<file path="src/rtl/fetch_pkg.sv">
// fetch_pkg: shared FSM encoding and fetch constants for the fetch sequencer.
package fetch_pkg;
    typedef enum logic [1:0] {FETCH, FLUSH, HALT} state_t;
    localparam logic [31:0] WORD_BYTES = 32'd4;
    localparam logic [31:0] NOP_WORD = 32'b0;
endpackage

</file>
<file path="src/rtl/fetch_fifo.sv">
// fetch_fifo: circular fetch buffer holding {instr, pc+4} pairs with a combinational head.
module fetch_fifo #(
    parameter int DEPTH = 2,
    parameter int CW = $clog2(DEPTH + 1)
) (
    input  logic          clk,
    input  logic          rst_n,
    input  logic          push,
    input  logic          pop,
    input  logic          flush,
    input  logic [31:0]   push_instr,
    input  logic [31:0]   push_pc,
    output logic [CW-1:0] count,
    output logic [31:0]   head_instr,
    output logic [31:0]   head_pc
);
    localparam int PW = $clog2(DEPTH);

    logic [63:0]   mem [DEPTH];
    logic [PW-1:0] rd, wr;

    function automatic logic [PW-1:0] nxt(input logic [PW-1:0] p);
        return (p == PW'(DEPTH - 1)) ? '0 : p + 1'b1;
    endfunction

    assign {head_instr, head_pc} = mem[rd];

    // Entries are cleared on reset so the head reads as zero while held in reset.
    always_ff @(posedge clk or negedge rst_n) begin
        if (!rst_n) begin
            rd <= '0;
            wr <= '0;
            count <= '0;
            for (int i = 0; i < DEPTH; i++) mem[i] <= '0;
        end else if (flush) begin
            rd <= '0;
            wr <= '0;
            count <= '0;
        end else begin
            if (push) mem[wr] <= {push_instr, push_pc};
            if (push) wr <= nxt(wr);
            if (pop) rd <= nxt(rd);
            count <= count + CW'(push) - CW'(pop);
        end
    end
endmodule

</file>
<file path="src/rtl/fetch_sequencer.sv">
// fetch_sequencer: PC sequencing with branch redirect, halt-on-zero and a fetch buffer toward decode.
module fetch_sequencer
    import fetch_pkg::*;
#(
    parameter logic [31:0] RESET_PC = 32'd0,
    parameter int DEPTH = 2,
    parameter bit HALT_ON_ZERO = 1'b1
) (
    input  logic        clk,
    input  logic        rst_n,
    output logic [31:0] imem_addr,
    input  logic [31:0] imem_instr,
    input  logic        branch_taken,
    input  logic [31:0] branch_addr,
    input  logic        freeze,
    output logic        out_valid,
    input  logic        out_ready,
    output logic [31:0] out_instr,
    output logic [31:0] out_pc,
    output logic        halted
);
    localparam int CW = $clog2(DEPTH + 1);
    localparam logic [CW-1:0] FULL = CW'(DEPTH);

    state_t        state;
    logic [31:0]   pc, next_pc;
    logic [CW-1:0] count;
    logic          zero_hit, pop, push;

    assign imem_addr = pc;
    assign next_pc = pc + WORD_BYTES;
    assign halted = state == HALT;
    assign zero_hit = HALT_ON_ZERO && imem_instr == NOP_WORD;
    assign out_valid = count != '0 && !branch_taken;
    assign pop = out_valid && out_ready;
    assign push = state == FETCH && !freeze && !branch_taken && !zero_hit && (count < FULL || pop);

    // A zero fetch under freeze is not a fetch, so it does not halt.
    always_ff @(posedge clk or negedge rst_n) begin
        if (!rst_n) begin
            pc <= RESET_PC;
            state <= FETCH;
        end else if (branch_taken) begin
            pc <= {branch_addr[31:2], 2'b00};
            state <= FLUSH;
        end else begin
            if (push) pc <= next_pc;
            state <= state == FLUSH ? FETCH : (state == FETCH && zero_hit && !freeze) ? HALT : state;
        end
    end

    fetch_fifo #(.DEPTH(DEPTH)) u_fifo (
        .clk(clk),
        .rst_n(rst_n),
        .push(push),
        .pop(pop),
        .flush(branch_taken),
        .push_instr(imem_instr),
        .push_pc(next_pc),
        .count(count),
        .head_instr(out_instr),
        .head_pc(out_pc)
    );
endmodule
</file>
<file path="config.mk">
export PLATFORM = asap7
export DESIGN_NAME = fetch_sequencer
export DESIGN_NICKNAME = d
export VERILOG_FILES = /design/src/rtl/fetch_pkg.sv /design/src/rtl/fetch_fifo.sv /design/src/rtl/fetch_sequencer.sv
export SDC_FILE = /design/constraint.sdc
export NUM_CORES = 1
export LEC_CHECK = 0
export BUFFER_PORTS_ARGS = -buffer_cell BUFx3_ASAP7_75t_R
export CAP_MARGIN = 25
export CORE_MARGIN = 1.2
export CORE_UTILIZATION = 60
export CORNER = TC
export CTS_CLUSTER_DIAMETER = 20
export DETAILED_ROUTE_END_ITERATION = 8
export GPL_ROUTABILITY_DRIVEN = 0
export PLACE_DENSITY = 0.86
export SLEW_MARGIN = 10
export SYNTH_ARGS = -nofsm -noshare
export SYNTH_HDL_FRONTEND = slang
export SYNTH_SLANG_ARGS = --single-unit
</file>
<file path="constraint.sdc">
# times in ps, capacitances in fF
create_clock -name clk -period 730 [get_ports clk]
set_clock_uncertainty 15 [all_clocks]
set_input_delay 146 -clock clk [delete_from_list [all_inputs] [get_ports clk]]
set_output_delay 146 -clock clk [all_outputs]
set_load 3 [all_outputs]
</file>
==> out/qor.csv, run 1 <==
metric;value;unit
via density per instance;6.94;
DIE WIDTH;16.8;um
f_max;2010;MHz
fillcell total;1062;
die span in y;16.8;um
sw frac;0.330;
post-CTS setup buffers;0;
CTS tree;done;
Setup TNS;0;ps
first-pass GRT wire length;4030;um
Initial Utilization;0.616;
HP Start;u_fifo.mem[26];
clock sink count;160;
CTS Hold Buffers Added;0;
Mapped Area;124;um^2
Clock Path Buffers;2;
TritonCTS Buffers;17;
fin area;149;um^2
net load switching power;0.000272;W
outcome;complete, no violations;
area grow syn2layout;20.7;%
Tmin final;497;ps
Crit Path Max Fanout;86;
Synth cell types;30;
GRT Util Overall;0.109;
post-layout util;0.744;
clock latency at the later pin of the worst-skew pair;87;ps
R2R Setup Slk;297;ps
layout net count;1225;
post-placement cell area;144;um^2
Mapped Cells;867;
CP arrival;336;ps
ANT cells;0;
H-tree levels;4;
Synthesis Warnings;1;
Final Cycle Share;0.681;
Setup-failing EPs final;0;
Hold EP;u_fifo.mem[26];
remaining global-route overflow;0;
Ports;167;
Crit. End Element;output port;
reg2reg path depth;6;
Startpoint Class;flop;
clock share of power;0.272;
DRT antenna net count;0;
hold path cells;2;
Yosys reg bits;160;
CTS resizes;0;
Total Wirelength;2510;um
Power Density;5510;nW/um^2
router iterations before antenna repair;4;
ratio of cells with drive above 1 in the final layout;0.319;
WL M2;880;um
wire per inst;1.97;um
Buffers on Ports;160;
syn_area_per_cell;0.143;um^2
critical path type;flop to output port;
LEAKAGE;101;nW
CTS Root Cell;BUFx4;
WL M3;1210;um
Detail Route M4 WL;307;um
worst r2r dst;imem_addr[28];
Seq/Total Area, Yosys;0.490;
Max VDD drop;2.26;mV
Max Cap Viol;0;
Final Hold Viols;0;
# rows;52;
die area;281;um^2
internal power;0.000552;W
Worst-path clk slew;16;ps
worst min path class;flop to flop;
combinational share of power;0.330;
Flop pwr share;0.398;
DP HPWL;1700;um
Worst Tran Pin Value;250;ps
Initial DRC Count;211;
R2R Path Start;imem_addr[2];
final slew viol count;0;
DRC errors left;0;
max_slew headroom;0.218;
via count;8830;
largest net degree at the start of global routing;99;
Core Box Area;201;um^2
CP Data Required Time;569;ps
vias in the first global route;8168;
RSZ-0062 raised after global routing;false;
Yosys cell counts:
library cell	count	share of area
AND2x2	26	0.018
AND3x1	23	0.016
AND4x1	1	0.00082
AO211x2	2	0.0038
AO21x1	89	0.063
AO221x1	20	0.024
AO22x1	5	0.0053
AO32x1	4	0.0038
AOI211x1	2	0.0028
AOI21x1	3	0.0028
AOI22x1	1	0.0012
BUFx2	55	0.032
BUFx3	5	0.0035
DFFASRHQNx1	160	0.49
INVx1	99	0.035
NAND2x1	110	0.078
NAND3x1	1	0.0013
NOR2x1	70	0.049
NOR3x1	4	0.0052
OA21x2	117	0.096
OAI21x1	3	0.0028
OR2x2	5	0.0035
OR3x1	14	0.0099
OR4x1	15	0.012
OR5x1	6	0.0057
TIEHIx1	1	0.00035
TIELOx1	1	0.00035
XNOR2x1	2	0.0028
XNOR2x2	21	0.027
XOR2x2	2	0.0026
logic make-up after synthesis:
kind of cell / share of synthesized area
buf+inv: 0.0709
simple gates: 0.201
compound gates: 0.205
xor+xnor: 0.0326
other cells: 0.000707
flops: 0.490
layout make-up:
class,count,area (um^2),share of cell area
clock inverters,11,0.962,0.00644
tie cells,164,7.17,0.0480
clock buffers,21,4.02,0.0269
inverters,99,4.33,0.0290
repair buffers,168,14.9,0.100
multi-input cells,546,54.3,0.363
flip-flops and latches,160,60.7,0.406
well taps,104,3.03,0.0203
placed cells by master, fill, tap and decap left out, types with 2 or more instances in the layout:
| master | instances |
|---|---|
| BUFx3 | 164 |
| DFFASRHQNx1 | 160 |
| TIEHIx1 | 160 |
| OA21x2 | 117 |
| NAND2x1 | 110 |
| INVx1 | 99 |
| AO21x1 | 89 |
| NOR2x1 | 70 |
| AND2x2 | 26 |
| AND3x1 | 23 |
| XNOR2x2 | 21 |
| AO221x1 | 20 |
| BUFx10 | 19 |
| OR4x1 | 15 |
| OR3x1 | 14 |
| OR5x1 | 6 |
| OR2x2 | 5 |
| AO22x1 | 5 |
| NOR3x1 | 4 |
| AO32x1 | 4 |
| TIELOx1 | 4 |
| INVx3 | 4 |
| INVx5 | 4 |
| AOI21x1 | 3 |
| OAI21x1 | 3 |
| INVx4 | 3 |
| XOR2x2 | 2 |
| AO211x2 | 2 |
| AOI211x1 | 2 |
| XNOR2x1 | 2 |
| BUFx4 | 2 |
| BUFx6f | 2 |
per-stage QoR:
stage	instances	setup WS (ps)	hold slack [ps]	power [W]
after floorplan	1029	286	52.8	0.000527
after global placement	1241	202	54.5	0.000602
after detailed placement	1241	203	54.6	0.000605
after CTS	1273	263	54.6	0.000826
after global routing	1273	228	56.6	0.000850
final	1273	233	54.7	0.000824
sequential cells by signal, summed over array words and instances (netlist names):
| name | count |
|---|---|
| u_fifo.mem | 124 |
| u_fifo.wr | 1 |
| imem_addr | 30 |
| state | 2 |
| u_fifo.count | 2 |
| u_fifo.rd | 1 |
power by group through the flow:
stage	Clock (W)	Sequential [W]	Combinational [W]
final	0.000224	0.000328	0.000272
after global routing	0.000232	0.000331	0.000286
after global placement	0	0.000332	0.000270
after detailed placement	0	0.000333	0.000272
after CTS	0.000225	0.000328	0.000273
after floorplan	0	0.000328	0.000200
worst max-delay path: stages (launching register included):
cell         delay, ps
DFFASRHQNx1         65
BUFx6f              46
NAND2x1             41
OA21x2              28
BUFx3               22
how the worst max path moves through the flow:
stage | startpoint | to | cells after the start
after floorplan | imem_instr[9] | u_fifo.mem[108] | 8
after global placement | imem_instr[28] | u_fifo.mem[21] | 7
after detailed placement | imem_instr[28] | u_fifo.mem[32] | 7
after CTS | u_fifo.rd | out_instr[5] | 4
after global routing | u_fifo.rd | out_instr[2] | 4
final | u_fifo.rd | out_instr[10] | 4
metal layers:
layer	track usage	share of wire	up-vias
M7	0	0	-
M6	0	0	0
M5	0.0333	0.044	2
M4	0.0327	0.12	111
M3	0.210	0.48	684
M2	0.263	0.35	4775
M1	-	-	3258
(Power assumes the default switching activity.)
==> run 2: changes to the inputs <==
Settings changed: CORE_UTILIZATION 60 to 57, PLACE_DENSITY 0.86 to 0.82.
Clock period 730 ps to 510 ps, I/O delays scaled along.
==> run 2 against run 1 <==
Global-route usage is 0.54 points lower. Via count is 0.29% lower. Cell area is 1.1% higher. Critical path depth stayed put. Register-to-register slack worse by 180 ps. Largest power group unchanged. Flip-flop and latch count stayed put. Hold slack worse by 38 ps. Utilization is 3.8 points lower. Sequential power is 43% higher.
==> out/qor.csv, run 2 (same netlist as run 1, synthesis figures left out) <==
metric;value;unit;change
worst min path class;input pin to async pin;;
Initial Utilization;0.578;;-0.0381
Power Density;7880;nW/um^2;+43%
die span in y;17.1;um;+2.2%
Multi-input gate area;54.3;um^2;unchanged
CTS tree;done;;
net load switching power;0.000398;W;+46%
register area;60.7;um^2;unchanged
GRT Util Overall;0.104;;-0.00541
clock share of power;0.277;;+0.005
max_slew headroom;0.365;;+0.147
outcome;complete, no violations;;
fillcell total;1148;;+8.1%
largest net degree at the start of global routing;79;;-20%
ANT cells;0;;unchanged
Flop pwr share;0.394;;-0.004
CTS resizes;0;;unchanged
Worst Tran Pin Value;203;ps;-47.1 ps
sw frac;0.334;;+0.00434
RSZ-0062 raised after global routing;false;;
critical path type;flop to output port;;
Final Hold Viols;0;;unchanged
area grow syn2layout;22.0;%;
Startpoint Class;flop;;
clock latency at the later pin of the worst-skew pair;86;ps;about the same
Buffers on Ports;160;;unchanged
die area;294;um^2;+4.5%
Initial DRC Count;217;;+2.8%
LEAKAGE;102;nW;+1.2%
CP arrival;337;ps;about the same
Crit. End Element;output port;;
Setup-failing EPs final;0;;unchanged
Final Cycle Share;0.890;;
CP Data Required Time;393;ps;-176 ps
TritonCTS Buffers;17;;unchanged
DRC errors left;0;;unchanged
via count;8804;;-0.29%
wire per inst;1.97;um;about the same
fin area;151;um^2;+1.1%
Total Wirelength;2520;um;+0.72%
first-pass GRT wire length;4030;um;about the same
H-tree levels;4;;unchanged
Setup TNS;0;ps;unchanged
Clock Path Buffers;2;;unchanged
DP HPWL;1730;um;+2.1%
Non-Filler Instances;1281;;+0.63%
Core Box Area;214;um^2;+6.6%
final slew viol count;0;;unchanged
CTS Hold Buffers Added;0;;unchanged
internal power;0.000792;W;+43%
f_max;2200;MHz;
remaining global-route overflow;0;;unchanged
post-CTS setup buffers;0;;unchanged
ratio of cells with drive above 1 in the final layout;0.321;;+0.00232
via density per instance;6.87;;-0.92%
commonest non-fill, non-tap cell in the layout;BUFx3;;
clock sink count;160;;unchanged
Ports;167;;unchanged
Max VDD drop;2.74;mV;+21%
CTS Root Cell;BUFx4;;
# rows;54;;+3.8%
Crit Path Max Fanout;58;;-33%
placed insts;1250;;+0.73%
vias in the first global route;8114;;-0.66%
Worst-path clk slew;17;ps;+2 ps
combinational share of power;0.329;;about the same
Largest register FFs;124;;unchanged
router iterations before antenna repair;4;;unchanged
layout net count;1230;;+0.41%
DRT antenna net count;0;;unchanged
most flop-heavy register;u_fifo.mem;;
DIE WIDTH;17.1;um;+2.2%
Tmin final;454;ps;
Max Cap Viol;0;;unchanged
most frequent cells in the layout;BUFx3 (168), DFFASRHQNx1 (160), TIEHIx1 (160);;
post-placement cell area;145;um^2;+0.46%
## run 2: power groups by stage
stage / Combinational (W) / Clock (W) / Sequential (W)
final: 0.000391 / 0.000330 / 0.000469
after global routing: 0.000410 / 0.000343 / 0.000474
after CTS: 0.000393 / 0.000332 / 0.000469
after detailed placement: 0.000391 / 0 / 0.000476
after global placement: 0.000387 / 0 / 0.000475
after floorplan: 0.000286 / 0 / 0.000469
## run 2: area by class of cell
class,instances,share of cell area
clock inverter,11,0.0132
clock buffer,20,0.0262
tap,108,0.0208
tie,164,0.0475
timing repair buffer,173,0.103
sequential,160,0.402
inverter,99,0.0287
multi-input combinational,546,0.359
## run 2: path summary, 6_finish.rpt
check / from / end / slack, ps / cells after the start
worst max-delay path: u_fifo.rd / out_pc[23] / 56 / 4
max in group asynchronous: rst_n / imem_addr[30] / 316 / 2
worst max register to register: imem_addr[2] / imem_addr[28] / 116 / 6
worst min register to register: u_fifo.mem[19] / u_fifo.mem[19] / 55 / 2
worst min-delay path: rst_n / u_fifo.mem[23] / 17 / 1
min in group clk: imem_instr[30] / u_fifo.mem[126] / 22 / 2
## run 2: worst max-delay path, cell delays in order (launching register included)
cell and delay [ps]:
DFFASRHQNx1 65, BUFx3 66, NAND2x1 40, OA21x2 28, BUFx3 21
## run 2: layer usage
layer  up-vias  wire length [um]  share of wire  track usage
M4         116               268           0.11       0.0273
M7           -                 0              0            0
M6           0                 0              0            0
M1        3266                 -              -            -
M3         605              1260           0.50        0.210
M2        4817               898           0.36        0.240
M5           0                99          0.039       0.0314
## run 2: per-stage QoR
stage / total power [W] / hold slack, ps / worst slack (ps) / utilization
2_1_floorplan: 0.000755 / 52.8 / 110 / -
6_report: 0.00119 / 17.1 / 56.3 / 0.705
3_5_place_dp: 0.000867 / 54.6 / 63.2 / 0.678
4_1_cts: 0.00119 / 20.3 / 69.1 / 0.705
5_1_grt: 0.00123 / 17.1 / 53.5 / 0.705
3_3_place_gp: 0.000862 / 54.1 / 68.8 / 0.678
